File: config.mk
export PLATFORM = asap7
export DESIGN_NAME = tcam_reg_cmd_rx
export DESIGN_NICKNAME = d
export VERILOG_FILES = /design/src/rtl/tcam_reg_cmd_rx.sv
export SDC_FILE = /design/constraint.sdc
export NUM_CORES = 1
export LEC_CHECK = 0
export BUFFER_PORTS_ARGS = -buffer_cell BUFx2_ASAP7_75t_R
export CAP_MARGIN = 10
export CORE_ASPECT_RATIO = 0.8
export CORE_MARGIN = 2.5
export CORE_UTILIZATION = 59
export CORNER = BC
export DETAILED_ROUTE_END_ITERATION = 10
export PLACE_DENSITY = 0.82
export RECOVER_POWER = 50
export SYNTH_ARGS = -nofsm -noshare
export SYNTH_HDL_FRONTEND = slang
export SYNTH_SLANG_ARGS = --single-unit
File: constraint.sdc
# times in ps, capacitances in fF
create_clock -name clk -period 1930 [get_ports clk]
set_input_delay 386 -clock clk [delete_from_list [all_inputs] [get_ports clk]]
set_output_delay 386 -clock clk [all_outputs]
set_load 3 [all_outputs]
File: src/rtl/tcam_reg_cmd_rx.sv
// Register-bus frame receiver: collects TCAM command frames word by word and decodes key/mask/action.
// Optional macro TCAM_RX_TIMEOUT_EN adds an inter-word idle timeout in COLLECT.
module tcam_reg_cmd_rx #(
   parameter int LOOK_UP_DATA_WIDTH = 144,
   parameter int ACTION_WIDTH       = 24,
   parameter int REG_ADDR_BUS_WIDTH = 8,
   parameter int REG_DATA_BUS_WIDTH = 16,
   parameter int TIMEOUT_CYCLES     = 255
) (
   input  logic                          clk,
   input  logic                          rst,
   input  logic                          i_reg_bus_we,
   input  logic [REG_ADDR_BUS_WIDTH-1:0] i_reg_bus_we_addr,
   input  logic [REG_DATA_BUS_WIDTH-1:0] i_reg_bus_we_din,
   input  logic                          i_reg_bus_we_din_v,
   output logic                          o_tcam_busy,
   output logic                          o_cmd_valid,
   input  logic                          i_cmd_ready,
   output logic [1:0]                    o_cmd_type,
   output logic [LOOK_UP_DATA_WIDTH-1:0] o_key_data,
   output logic [LOOK_UP_DATA_WIDTH-1:0] o_key_mask,
   output logic [ACTION_WIDTH-1:0]       o_action,
   input  logic                          i_err_clr,
   output logic [3:0]                    o_err_sticky
);
   localparam int FRAME_W   = 2 * (LOOK_UP_DATA_WIDTH + ACTION_WIDTH);
   localparam int NUM_WORDS = (FRAME_W + REG_DATA_BUS_WIDTH - 1) / REG_DATA_BUS_WIDTH;
   localparam int BUF_W     = NUM_WORDS * REG_DATA_BUS_WIDTH;
   localparam int CNT_W     = $clog2(NUM_WORDS + 1);

   typedef enum logic [1:0] {IDLE = 2'd0, COLLECT = 2'd1, DECODE = 2'd2, OUTPUT = 2'd3} state_t;

   state_t                          state_r, state_s;
   logic [CNT_W-1:0]                cnt_r, cnt_s;
   logic [1:0]                      type_r, type_s;
   logic [BUF_W-1:0]                frame_r;
   logic [FRAME_W-1:0]              frame_s;
   logic [LOOK_UP_DATA_WIDTH-1:0]   key_data_s, key_mask_s;
   logic [ACTION_WIDTH-1:0]         action_s;
   logic                            act_bad_s;
   logic [3:0]                      err_new_s;
   logic [1:0]                      addr_type_s;
   logic                            strobe_s, sub_ok_s, accept_s, timeout_s;

   assign addr_type_s = i_reg_bus_we_addr[7:6];
   assign strobe_s    = i_reg_bus_we && i_reg_bus_we_din_v;
   assign sub_ok_s    = (i_reg_bus_we_addr[5:0] == 6'd0);
   assign accept_s    = strobe_s && sub_ok_s && !o_tcam_busy && (addr_type_s != 2'b11);
   // Word 0 lands in the top of the shift buffer, so the frame sits MSB-aligned.
   assign frame_s     = frame_r[BUF_W-1 -: FRAME_W];

`ifdef TCAM_RX_TIMEOUT_EN
   localparam int TO_W = $clog2(TIMEOUT_CYCLES + 1);
   logic [TO_W-1:0] idle_cnt_r;

   // Idle-cycle counter between words of a frame.
   always_ff @(posedge clk or posedge rst) begin
      if (rst) begin
         idle_cnt_r <= '0;
      end else if ((state_r != COLLECT) || accept_s) begin
         idle_cnt_r <= '0;
      end else begin
         idle_cnt_r <= idle_cnt_r + TO_W'(1);
      end
   end

   assign timeout_s = (state_r == COLLECT) && !accept_s &&
                      (idle_cnt_r == TO_W'(TIMEOUT_CYCLES - 1));
`else
   assign timeout_s = 1'b0 & (TIMEOUT_CYCLES == 0);
`endif

   // Split the frame into key pairs (upper field) and action pairs (lower field).
   always_comb begin
      key_data_s = '0;
      key_mask_s = '0;
      action_s   = '0;
      act_bad_s  = 1'b0;
      for (int i = 0; i < LOOK_UP_DATA_WIDTH; i++) begin
         key_data_s[i] = frame_s[2*ACTION_WIDTH + 2*i];
         key_mask_s[i] = frame_s[2*ACTION_WIDTH + 2*i + 1];
      end
      for (int j = 0; j < ACTION_WIDTH; j++) begin
         action_s[j] = frame_s[2*j];
         act_bad_s   = act_bad_s | frame_s[2*j+1];
      end
   end

   // Next-state, word count, command type and new-error decode.
   always_comb begin
      state_s   = state_r;
      cnt_s     = cnt_r;
      type_s    = type_r;
      err_new_s = 4'b0000;
      err_new_s[0] = strobe_s && sub_ok_s && o_tcam_busy;
      err_new_s[3] = strobe_s && sub_ok_s && !o_tcam_busy && (addr_type_s == 2'b11);
      case (state_r)
         IDLE: begin
            if (accept_s) begin
               type_s  = addr_type_s;
               cnt_s   = CNT_W'(1);
               state_s = (NUM_WORDS == 1) ? DECODE : COLLECT;
            end else begin
               cnt_s = '0;
            end
         end
         COLLECT: begin
            if (accept_s && (addr_type_s != type_r)) begin
               err_new_s[1] = 1'b1;
               type_s       = addr_type_s;
               cnt_s        = CNT_W'(1);
            end else if (accept_s && (cnt_r == CNT_W'(NUM_WORDS - 1))) begin
               cnt_s   = '0;
               state_s = DECODE;
            end else if (accept_s) begin
               cnt_s = cnt_r + CNT_W'(1);
            end else if (timeout_s) begin
               err_new_s[1] = 1'b1;
               cnt_s        = '0;
               state_s      = IDLE;
            end else begin
               cnt_s = cnt_r;
            end
         end
         DECODE: begin
            err_new_s[2] = act_bad_s;
            state_s      = OUTPUT;
         end
         OUTPUT: begin
            if (i_cmd_ready) begin
               state_s = IDLE;
            end else begin
               state_s = OUTPUT;
            end
         end
         default: begin
            state_s = IDLE;
            cnt_s   = '0;
         end
      endcase
   end

   // State, frame buffer, decoded outputs and sticky error register.
   always_ff @(posedge clk or posedge rst) begin
      if (rst) begin
         state_r      <= IDLE;
         cnt_r        <= '0;
         type_r       <= 2'b00;
         frame_r      <= '0;
         o_tcam_busy  <= 1'b0;
         o_cmd_valid  <= 1'b0;
         o_cmd_type   <= 2'b00;
         o_key_data   <= '0;
         o_key_mask   <= '0;
         o_action     <= '0;
         o_err_sticky <= 4'b0000;
      end else begin
         state_r     <= state_s;
         cnt_r       <= cnt_s;
         type_r      <= type_s;
         o_tcam_busy <= (state_s == DECODE) || (state_s == OUTPUT);
         o_cmd_valid <= (state_s == OUTPUT);
         if (accept_s) begin
            frame_r <= {frame_r[BUF_W-REG_DATA_BUS_WIDTH-1:0], i_reg_bus_we_din};
         end
         if (state_r == DECODE) begin
            o_cmd_type <= type_r;
            o_key_data <= key_data_s;
            o_key_mask <= key_mask_s;
            o_action   <= action_s;
         end
         o_err_sticky <= (i_err_clr ? 4'b0000 : o_err_sticky) | err_new_s;
      end
   end
endmodule

==> out/results.ini, run 1 <==
[floorplan]
fp.coreArea_um2=711
chipWidth_um=35.0
fp-row-count=88
die_height_um=29.0
io_pins=350
initial_core_util_pct=59.7
die_area_mm2=0.00101

[synthesis]
synth_area_leaders=DFFASRHQNx1 (59%), AOI21x1 (17%), AND2x2 (6.6%)
ys_types=30
netlist_area_um2=424
synth.most_common_cell=DFFASRHQNx1
yosysWarningCount=1
synth_commonest_cells=DFFASRHQNx1 (664), AOI21x1 (634), INVx1 (331)
synth_seq_cells=664
netlist_instances=2540
seq_area_frac_synth_pct=59.3
synth_largest_area_cell=DFFASRHQNx1
synth_top_area_share_pct=59.3
avgSynthCellArea_um2=0.167
async_reset_ff_share_pct=100
synthFlopType=DFFASRHQNx1

[pwr]
leakagePower_uw=0.242
p_seq_share_pct=49.1
intPower_uw=855
comb_power_share_pct=24.2
p_switching_uw=454
sw_frac_of_total_pct=34.7
power_density_mw_per_mm2=2720
ir_drop_v=0.00158
clkPwrFrac_pct=26.7

[setup_path]
worstPathMaxFanout=115
crit_required_ps=2027
rr_startpoint=o_tcam_busy$_DFF_PP0_
rrSetupSlack_ps=1252
cpPeakStageDelay_ps=147
critPathLaunchType=input pin
critPathKind=input pin to asynchronous set/reset pin
cp-end-kind=asynchronous set/reset pin
worstSetupEndpoint=o_key_mask[67]$_DFFE_PP0P_
r2r_end=o_key_mask[117]$_DFFE_PP0P_
cp_num_buf_inv=6
cp-startpoint=rst
cpMostUsedCell=BUFx2
worst_path_max_delay_cell=BUFx2
ff2ff_path_depth=6
path_delay_family=buffers and inverters
crit_chain=BUFx2 -> INVx1 -> BUFx2 -> BUFx2 -> BUFx2 -> BUFx3
cp.depth=6
cp.arrival_ps=1153

[placed_design]
port_buffers=349
gp_congestion=0.586
hpwl_mm=6.61

[sta]
fin_crit_sh_pct=54.7
hold_violations=0
setup_viol=0
rsz0062_at_grt=no
finalSetupTns_ps=0
max_freq_mhz=947
max_slew_margin_pct=-60.7
report.final.slew_viol_count=887
hold_ws_ps=33.7
skew_ps=10.4
finalCriticalPeriod_ps=1056
worst_pin_slew_ps=514

[global_routing]
grt_pass1_wl_mm=14.2
grt_util_all_layers_pct=10.7
grt_pass1_vias=24200
grt_overflow_total=0
grt_max_degree=162

[clocking]
root_buffer=BUFx8
ctsResizeCount=0
clk_pin_slew_ps=16
cts_setup_buffers=0
cts_hold_buf=0
cts_tree=built
cts-buffers-inserted=31
clk-insertion-delay-late_ps=81
h-tree-depth=1
clock_path_buffers=3
cts.sinks=664

[routing]
via_per_inst=7.42
wl_m4_mm=1.21
dr_wl_m3_mm=4.61
drc=0
top_layer=M5
routed_wl_mm=9.35
vias=27200
wirelength_m2_mm=3.18
drt_iter0_markers=791
first_pass_iters=4
avgRoutedWirePerCell_um=2.54
drtAntennaViolNets=0

[final_layout]
layout-drive-gt1-share_pct=22.6
n_antenna_cell=0
fillers=3427
fin_nets=3458
ff_latch_area_um2=252
area_growth_pct=13.6
multi_input_area_um2=139

[flow_run]
maxCapViolCount=8

[status]
violations=capacitance limit, slew limit
status=finished with violations

[hold_path]
hold_path.class=register to register

-- state kept, by name, summed over array words and instances, names as in the netlist --
name,count
cnt_r,5
frame_r,336
o_action,24
o_cmd_type,2
o_cmd_valid,1
o_err_sticky,4
o_key_data,144
o_key_mask,144
o_tcam_busy,1
state_r,1
type_r,2
-- worst min path at each step --
stage / start / endpoint / slack [ps] / depth (start not counted)
final: frame_r[72]$_DFFE_PP0P_ / frame_r[88]$_DFFE_PP0P_ / 34 / 1
after global routing: frame_r[243]$_DFFE_PP0P_ / frame_r[259]$_DFFE_PP0P_ / 36 / 1
after CTS: frame_r[72]$_DFFE_PP0P_ / frame_r[88]$_DFFE_PP0P_ / 33 / 1
after detailed placement: o_err_sticky[2]$_DFF_PP0_ / o_err_sticky[2]$_DFF_PP0_ / 39 / 1
after global placement: o_err_sticky[2]$_DFF_PP0_ / o_err_sticky[2]$_DFF_PP0_ / 38 / 1
after floorplan: o_err_sticky[2]$_DFF_PP0_ / o_err_sticky[2]$_DFF_PP0_ / 37 / 1
-- logic make-up after synthesis --
| kind of cell | after synthesis | share of synthesized area (%) |
|---|---|---|
| and+or+nand+nor | 688 | 14.3 |
| xor gates and xnor gates | 2 | 0.0756 |
| other | 1 | 0.0103 |
| DFF | 664 | 59.3 |
| buffers and inverters | 513 | 7.82 |
| AOI/OAI and AO/OA | 672 | 18.5 |
-- area by class of cell --
class | instances | share of cell area, %
multi-input combinational | 1362 | 28.9
tie | 664 | 6.02
tap | 221 | 1.34
inverter | 331 | 3.00
sequential | 664 | 52.2
timing repair buffer | 374 | 5.86
clock buffer | 42 | 2.30
clock inverter | 16 | 0.360
-- layout by cell type (no fill, tap or decap), drive strengths merged --
master,count
AO221,4
AO21,4
NOR2,1
NAND3,1
AND2,322
AO32,2
NOR3,1
AOI21,634
CKINVDC,1
NAND2,24
DFFASRHQN,664
OR4,3
AND3,316
OR5,4
TIEHI,664
AND5,5
OR3,1
AOI22,1
XOR2,2
AND4,8
OA21,22
AO211,2
OR2,2
OAI22,1
INV,346
BUF,416
OAI21,1
AO22,1
-- power by group through the flow --
| stage | sequential [uW] | combinational [uW] | clock [uW] |
|---|---|---|---|
| global route | 648 | 334 | 363 |
| CTS | 642 | 322 | 350 |
| finish | 644 | 317 | 350 |
| detailed placement | 654 | 322 | 0 |
| global placement | 652 | 319 | 0 |
| floorplan | 682 | 217 | 0 |
-- per-layer routing --
metal	up-vias	global-route usage [%]
M6	0	0
M5	0	1.95
M4	287	3.50
M7	-	0
M2	15400	25.6
M3	2241	21.6
M1	9298	-
-- per-stage QoR --
| step | worst slack (ps) | cells | area [um2] | util (%) | total power (uW) |
|---|---|---|---|---|---|
| final | 874 | 3674 | 482 | 67.8 | 1310 |
| after global routing | 875 | 3674 | 482 | 67.8 | 1340 |
| after CTS | 1258 | 3670 | 482 | 67.9 | 1310 |
| after detailed placement | 1182 | 3612 | 470 | 66.1 | 976 |
| after global placement | 1182 | 3612 | 470 | 66.1 | 971 |
| after floorplan | 262 | 3203 | 453 | - | 899 |
Note: power is estimated with default switching activity, not from simulation.
==> run 2: changes to the inputs <==
--- a/config.mk
+++ b/config.mk
@@ -9,10 +9,10 @@
 export CAP_MARGIN = 10
 export CORE_ASPECT_RATIO = 0.8
 export CORE_MARGIN = 2.5
-export CORE_UTILIZATION = 59
+export CORE_UTILIZATION = 54
 export CORNER = BC
 export DETAILED_ROUTE_END_ITERATION = 10
-export PLACE_DENSITY = 0.82
+export PLACE_DENSITY = 0.79
 export RECOVER_POWER = 50
 export SYNTH_ARGS = -nofsm -noshare
 export SYNTH_HDL_FRONTEND = slang
==> constraint.sdc (replaced) <==
# times in ps, capacitances in fF
create_clock -name clk -period 963 [get_ports clk]
set_input_delay 192.6 -clock clk [delete_from_list [all_inputs] [get_ports clk]]
set_output_delay 192.6 -clock clk [all_outputs]
set_load 3 [all_outputs]
==> run 2 against run 1 <==
Against the previous run:
- the flow still finishes with violations (capacitance limit, slew limit)
- final cell count up 0.41%
- global-route usage down 0.67 points
- die area is 7.8% higher
- setup slack worse by 640 ps
- register-to-register slack worse by 960 ps
- non-clock buffer count is 2 higher
- clock-buffer cell count rose by 13
- clock power up 120%
- design area rose by 0.51%
- total power increased by 110%
- highest routed layer unchanged
==> out/results.ini, run 2 (synthesis gave the netlist of run 1 again) <==
[clocking]
clk-insertion-delay-late_ps=71  ; was 81 ps
cts.sinks=664  ; unchanged
cts_hold_buf=0  ; unchanged
clock_path_buffers=3  ; unchanged
h-tree-depth=2  ; was 1
cts_setup_buffers=0  ; unchanged
cts_tree=built  ; unchanged
clk_pin_slew_ps=23  ; was 16 ps
cts-buffers-inserted=34  ; was 31
ctsResizeCount=0  ; unchanged
root_buffer=BUFx8  ; unchanged

[hold_path]
hold_path.class=register to register  ; unchanged

[routing]
drtAntennaViolNets=0  ; unchanged
wl_m4_mm=1.13  ; was 1.21 mm
vias=27100  ; was 27200
avgRoutedWirePerCell_um=2.55  ; was 2.54 um
via_per_inst=7.36  ; was 7.42
wirelength_m2_mm=3.35  ; was 3.18 mm
drc=0  ; unchanged
drt_iter0_markers=836  ; was 791
first_pass_iters=4  ; unchanged
routed_wl_mm=9.40  ; was 9.35 mm
dr_wl_m3_mm=4.60  ; was 4.61 mm

[sta]
hold_ws_ps=35.9  ; was 33.7 ps
fin_crit_sh_pct=75.6
rsz0062_at_grt=no  ; unchanged
finalCriticalPeriod_ps=728
finalSetupTns_ps=0  ; unchanged
hold_violations=0  ; unchanged
skew_ps=8.04  ; was 10.4 ps
max_freq_mhz=1370
setup_viol=0  ; unchanged
worst_pin_slew_ps=780  ; was 514 ps
max_slew_margin_pct=-144  ; was -60.7%
report.final.slew_viol_count=571  ; was 887

[floorplan]
die_area_mm2=0.00109  ; was 0.00101 mm2
chipWidth_um=36.3  ; was 35.0 um
initial_core_util_pct=54.6  ; was 59.7%
die_height_um=30.1  ; was 29.0 um
fp-row-count=92  ; was 88
io_pins=350  ; unchanged
fp.coreArea_um2=777  ; was 711 um2

[final_layout]
ff_latch_area_um2=252  ; unchanged
fillers=3922  ; was 3427
area_growth_pct=14.2  ; was 13.6%
largest_register_ffs=336  ; unchanged
fin_nets=3463  ; was 3458
multi_input_area_um2=140  ; was 139 um2
top_regs=frame_r x336, o_key_data x144, o_key_mask x144  ; unchanged
mostFrequentLayoutCells=DFFASRHQNx1 (664), TIEHIx1 (664), AOI21x1 (634), BUFx2 (362), INVx1 (331)  ; was DFFASRHQNx1 (664), TIEHIx1 (664), AOI21x1 (634), BUFx2 (366), INVx1 (331)
layout-drive-gt1-share_pct=22.8  ; was 22.6%
n_antenna_cell=0  ; unchanged
largest-register=frame_r  ; unchanged

[global_routing]
grt_overflow_total=0  ; unchanged
grt_util_all_layers_pct=10.1  ; was 10.7%
grt_max_degree=138  ; was 162
grt_pass1_vias=23400  ; was 24200
grt_pass1_wl_mm=14.2  ; about the same

[setup_path]
crit_required_ps=1062  ; was 2027 ps
cpPeakStageDelay_ps=268  ; was 147 ps
crit_chain=BUFx2 -> INVx1 -> BUFx2  ; was BUFx2 -> INVx1 -> BUFx2 -> BUFx2 -> BUFx2 -> BUFx3
worstPathMaxFanout=120  ; was 115
cpMostUsedCell=BUFx2  ; unchanged
cp.arrival_ps=828  ; was 1153 ps
critPathLaunchType=input pin  ; unchanged
worst_path_max_delay_cell=INVx1  ; was BUFx2
critPathKind=input pin to asynchronous set/reset pin  ; unchanged
cp-end-kind=asynchronous set/reset pin  ; unchanged

[pwr]
power_density_mw_per_mm2=5590  ; was 2720 mW/mm2
ir_drop_v=0.00261  ; was 0.00158 V
leakagePower_uw=0.244  ; was 0.242 uW

[status]
violations=capacitance limit, slew limit  ; unchanged
status=finished with violations  ; unchanged

[flow_run]
maxCapViolCount=5  ; was 8

[placed_design]
gp_congestion=0.558  ; was 0.586
hpwl_mm=6.56  ; was 6.61 mm
port_buffers=349  ; unchanged

## run 2: changes by cell type in the layout (fill, tap and decap cells not counted)
cell / change
OR5x1: -1
INVx4: +1
NAND2x1: -1
NAND2x2: +1
BUFx3: +6
BUFx12: +8
CKINVDCx12: -1
OR5x2: +1
BUFx6f: +2
BUFx2: -4
INVx3: -4
INVx8: -1
INVx5: -5
BUFx16f: +3
## run 2: layout make-up
| type | count | share of cell area [%] |
|---|---|---|
| Sequential cell | 664 | 51.9 |
| Multi-Input combinational cell | 1362 | 28.8 |
| Tie cell | 664 | 5.99 |
| Timing Repair Buffer | 376 | 5.86 |
| Inverter | 331 | 2.99 |
| Clock buffer | 55 | 2.95 |
| Tap cell | 231 | 1.39 |
| Clock inverter | 6 | 0.102 |
## run 2: per-layer routing
layer / vias to the layer above / GRT usage [%] / share of wire, %
M1: 9308 / - / -
M2: 15500 / 24.6 / 36
M3: 2045 / 19.7 / 49
M4: 293 / 3.37 / 12
M5: 0 / 1.81 / 3.3
M6: 0 / 0 / 0
M7: - / 0 / 0
## run 2: final timing paths
kind                                          from                           to  slack (ps)  cells after the start
max                                            rst     frame_r[199]$_DFFE_PP0P_         235                      3
min                        frame_r[31]$_DFFE_PP0P_      frame_r[47]$_DFFE_PP0P_          36                      1
max reg2reg                  o_tcam_busy$_DFF_PP0_  o_key_mask[133]$_DFFE_PP0P_         292                      5
min reg2reg                frame_r[31]$_DFFE_PP0P_      frame_r[47]$_DFFE_PP0P_          36                      1
max in group clk              i_reg_bus_we_addr[3]     frame_r[136]$_DFFE_PP0P_         285                      7
min in group asynchronous                      rst      frame_r[87]$_DFFE_PP0P_         302                      2
## run 2: worst max-delay path: cells and delay by family
family | cells | cell delay (ps)
buffers and inverters | 3 | 414
## run 2: stage by stage
step           std cells  area [um2]  total power, uW  util (%)  worst slack (ps)
4_1_cts             3687         485             2710      62.4               494
6_report            3689         485             2710      62.4               235
3_5_place_dp        3626         470             1960      60.5               432
3_3_place_gp        3626         470             1950      60.5               431
5_1_grt             3689         485             2790      62.4               247
2_1_floorplan       3203         453             1760         -               131
## run 2: power by group
part,internal (uW),leakage (uW),switching (uW)
combinational,231,0.145,419
sequential,1160,0.0841,128
clock,418,0.0144,357
total,1810,0.244,904
==> run 3: changes to the inputs <==
--- a/config.mk
+++ b/config.mk
@@ -9,10 +9,10 @@
 export CAP_MARGIN = 10
 export CORE_ASPECT_RATIO = 0.8
 export CORE_MARGIN = 2.5
-export CORE_UTILIZATION = 54
+export CORE_UTILIZATION = 59
 export CORNER = BC
 export DETAILED_ROUTE_END_ITERATION = 10
-export PLACE_DENSITY = 0.79
+export PLACE_DENSITY = 0.82
 export RECOVER_POWER = 50
 export SYNTH_ARGS = -nofsm -noshare
 export SYNTH_HDL_FRONTEND = slang
==> constraint.sdc (replaced) <==
# times in ps, capacitances in fF
create_clock -name clk -period 680 [get_ports clk]
set_input_delay 136 -clock clk [delete_from_list [all_inputs] [get_ports clk]]
set_output_delay 136 -clock clk [all_outputs]
set_load 3 [all_outputs]
==> run 3 against run 2 <==
Against the previous run:
- the run still ends with capacitance limit, slew limit unresolved
- clock-buffer cell count fell by 10
- via count increased by 0.38%
- wire length shrank 0.26%
- sequential share of layout area is essentially flat
- core utilization up 5.8 points
- combinational power rose by 39%
- first-iteration DRC count down 2.4%
- largest cell class unchanged
- setup slack got worse by 99 ps
- final cell count stayed put
- sequential power is 41% higher
- clock power up 33%
- highest routed layer unchanged
==> out/results.ini, run 3 (synthesis gave the netlist of run 1 again) <==
[sta]
max_freq_mhz=1840
rsz0062_at_grt=no  ; unchanged
finalCriticalPeriod_ps=545
finalSetupTns_ps=0  ; unchanged
skew_ps=11.4  ; was 8.04 ps
report.final.slew_viol_count=474  ; was 571
fin_crit_sh_pct=80.1
hold_violations=0  ; unchanged
worst_pin_slew_ps=624  ; was 780 ps
setup_viol=0  ; unchanged
max_slew_margin_pct=-95.0  ; was -144%

[clocking]
clk-insertion-delay-late_ps=81  ; was 71 ps
ctsResizeCount=0  ; unchanged
cts_tree=built  ; unchanged
cts_hold_buf=0  ; unchanged
h-tree-depth=1  ; was 2
root_buffer=BUFx8  ; unchanged
cts-buffers-inserted=31  ; was 34
cts.sinks=664  ; unchanged
clock_path_buffers=3  ; unchanged
cts_setup_buffers=0  ; unchanged
clk_pin_slew_ps=16  ; was 23 ps

[pwr]
p_seq_share_pct=48.5  ; was 47.4%
intPower_uw=2480  ; was 1810 uW
clkPwrFrac_pct=27.5  ; was 28.6%
sw_frac_of_total_pct=34.0  ; was 33.4%
p_switching_uw=1280  ; was 904 uW
comb_power_share_pct=24.1  ; was 24.0%
ir_drop_v=0.00292  ; was 0.00261 V
power_density_mw_per_mm2=7760  ; was 5590 mW/mm2
leakagePower_uw=0.245  ; was 0.244 uW

[routing]
avgRoutedWirePerCell_um=2.54  ; was 2.55 um
dr_wl_m3_mm=4.64  ; was 4.60 mm
drc=0  ; unchanged
drtAntennaViolNets=0  ; unchanged
drt_iter0_markers=816  ; was 836
vias=27300  ; was 27100
via_per_inst=7.39  ; was 7.36
first_pass_iters=4  ; unchanged
routed_wl_mm=9.37  ; was 9.40 mm
wirelength_m2_mm=3.19  ; was 3.35 mm
wl_m4_mm=1.20  ; was 1.13 mm

[floorplan]
die_area_mm2=0.00101  ; was 0.00109 mm2
fp-row-count=88  ; was 92
io_pins=350  ; unchanged
chipWidth_um=35.0  ; was 36.3 um
die_height_um=29.0  ; was 30.1 um
fp.coreArea_um2=711  ; was 777 um2
initial_core_util_pct=59.7  ; was 54.6%

[final_layout]
multi_input_area_um2=139  ; was 140 um2
area_growth_pct=14.2  ; about the same
n_antenna_cell=0  ; unchanged
fillers=3355  ; was 3922
mostFrequentLayoutCells=DFFASRHQNx1 (664), TIEHIx1 (664), AOI21x1 (634), BUFx2 (361), INVx1 (331)  ; was DFFASRHQNx1 (664), TIEHIx1 (664), AOI21x1 (634), BUFx2 (362), INVx1 (331)
fin_nets=3474  ; was 3463
ff_latch_area_um2=252  ; unchanged
top_regs=frame_r x336, o_key_data x144, o_key_mask x144  ; unchanged
largest-register=frame_r  ; unchanged
layout-drive-gt1-share_pct=23.0  ; was 22.8%
fin_util_pct=68.2  ; was 62.4%
largest_register_ffs=336  ; unchanged

[setup_path]
rr_startpoint=o_tcam_busy$_DFF_PP0_  ; unchanged
worstSetupEndpoint=frame_r[315]$_DFFE_PP0P_  ; was frame_r[199]$_DFFE_PP0P_
r2r_end=o_key_mask[108]$_DFFE_PP0P_  ; was o_key_mask[133]$_DFFE_PP0P_
cp-startpoint=i_reg_bus_we_addr[3]  ; was rst
rrSetupSlack_ps=156  ; was 292 ps
critPathKind=input pin to register  ; was input pin to asynchronous set/reset pin
crit_required_ps=747  ; was 1062 ps
cp-end-kind=register  ; was asynchronous set/reset pin
cp.arrival_ps=611  ; was 828 ps
critPathLaunchType=input pin  ; unchanged
worstPathMaxFanout=71  ; was 120
ff2ff_path_depth=4  ; was 5

[global_routing]
grt_pass1_wl_mm=14.4  ; was 14.2 mm
grt_overflow_total=0  ; unchanged
grt_pass1_vias=24200  ; was 23400
grt_max_degree=137  ; was 138
grt_util_all_layers_pct=10.8  ; was 10.1%

[status]
violations=capacitance limit, slew limit  ; unchanged
status=finished with violations  ; unchanged

[hold_path]
hold_path.class=register to register  ; unchanged

[flow_run]
maxCapViolCount=4  ; was 5

[placed_design]
hpwl_mm=6.76  ; was 6.56 mm
port_buffers=349  ; unchanged
gp_congestion=0.573  ; was 0.558

run 3: changes by cell type in the layout (fill, tap and decap cells not counted), moves of 2 or more:
cell / previous run / this run
BUFx8: 9 / 4
INVx5: 0 / 5
INVx4: 4 / 2
BUFx6f: 8 / 13
BUFx16f: 33 / 29
BUFx3: 10 / 18
run 3: metal layers:
metal  GRT usage, %  up-vias  part of all wire, %
M6                0        0                    0
M1                -     9329                    -
M5             1.83        0                  3.6
M2             26.1    15400                   34
M7                0        -                    0
M4             3.47      287                   13
M3             21.9     2196                   49
run 3: critical path, stage by stage:
cell	delay, ps
BUFx2	11
OR4x1	35
NOR3x1	31
AND3x1	230
BUFx6f	66
AOI21x1	13
run 3: power groups by stage:
stage	clock (uW)	sequential [uW]	combinational [uW]
4_1_cts	1030	1820	915
6_report	1030	1820	906
3_5_place_dp	0	1850	914
2_1_floorplan	0	1850	616
5_1_grt	1080	1830	957
3_3_place_gp	0	1850	906
run 3: worst min path at each step:
stage / end / cells after the start / slack [ps] / start
after global routing: frame_r[51]$_DFFE_PP0P_ / 1 / 35 / frame_r[35]$_DFFE_PP0P_
final: frame_r[51]$_DFFE_PP0P_ / 1 / 34 / frame_r[35]$_DFFE_PP0P_
after CTS: frame_r[88]$_DFFE_PP0P_ / 1 / 30 / frame_r[72]$_DFFE_PP0P_
after floorplan: o_err_sticky[2]$_DFF_PP0_ / 1 / 37 / o_err_sticky[2]$_DFF_PP0_
after detailed placement: o_action[9]$_DFFE_PP0P_ / 1 / 39 / o_action[9]$_DFFE_PP0P_
after global placement: o_err_sticky[2]$_DFF_PP0_ / 1 / 38 / o_err_sticky[2]$_DFF_PP0_
run 3: stage by stage:
step	cell area (um2)	total power [uW]	hold WS [ps]	setup WS (ps)	instances
2_1_floorplan	453	2470	37.0	121	3203
3_3_place_gp	471	2750	38.3	265	3630
3_5_place_dp	471	2770	39.3	266	3630
4_1_cts	485	3770	29.6	300	3687
5_1_grt	485	3870	34.6	138	3689
6_report	485	3760	33.9	135	3689
run 3: cell type report:
class                   instances  share of cell area, %
clock buffers                  45                   2.52
tie cells                     664                   5.99
clock inverters                12                  0.325
repair buffers                390                   6.17
flip-flops and latches        664                   51.9
multi-input cells            1362                   28.8
well taps                     221                   1.33
inverters                     331                   2.99
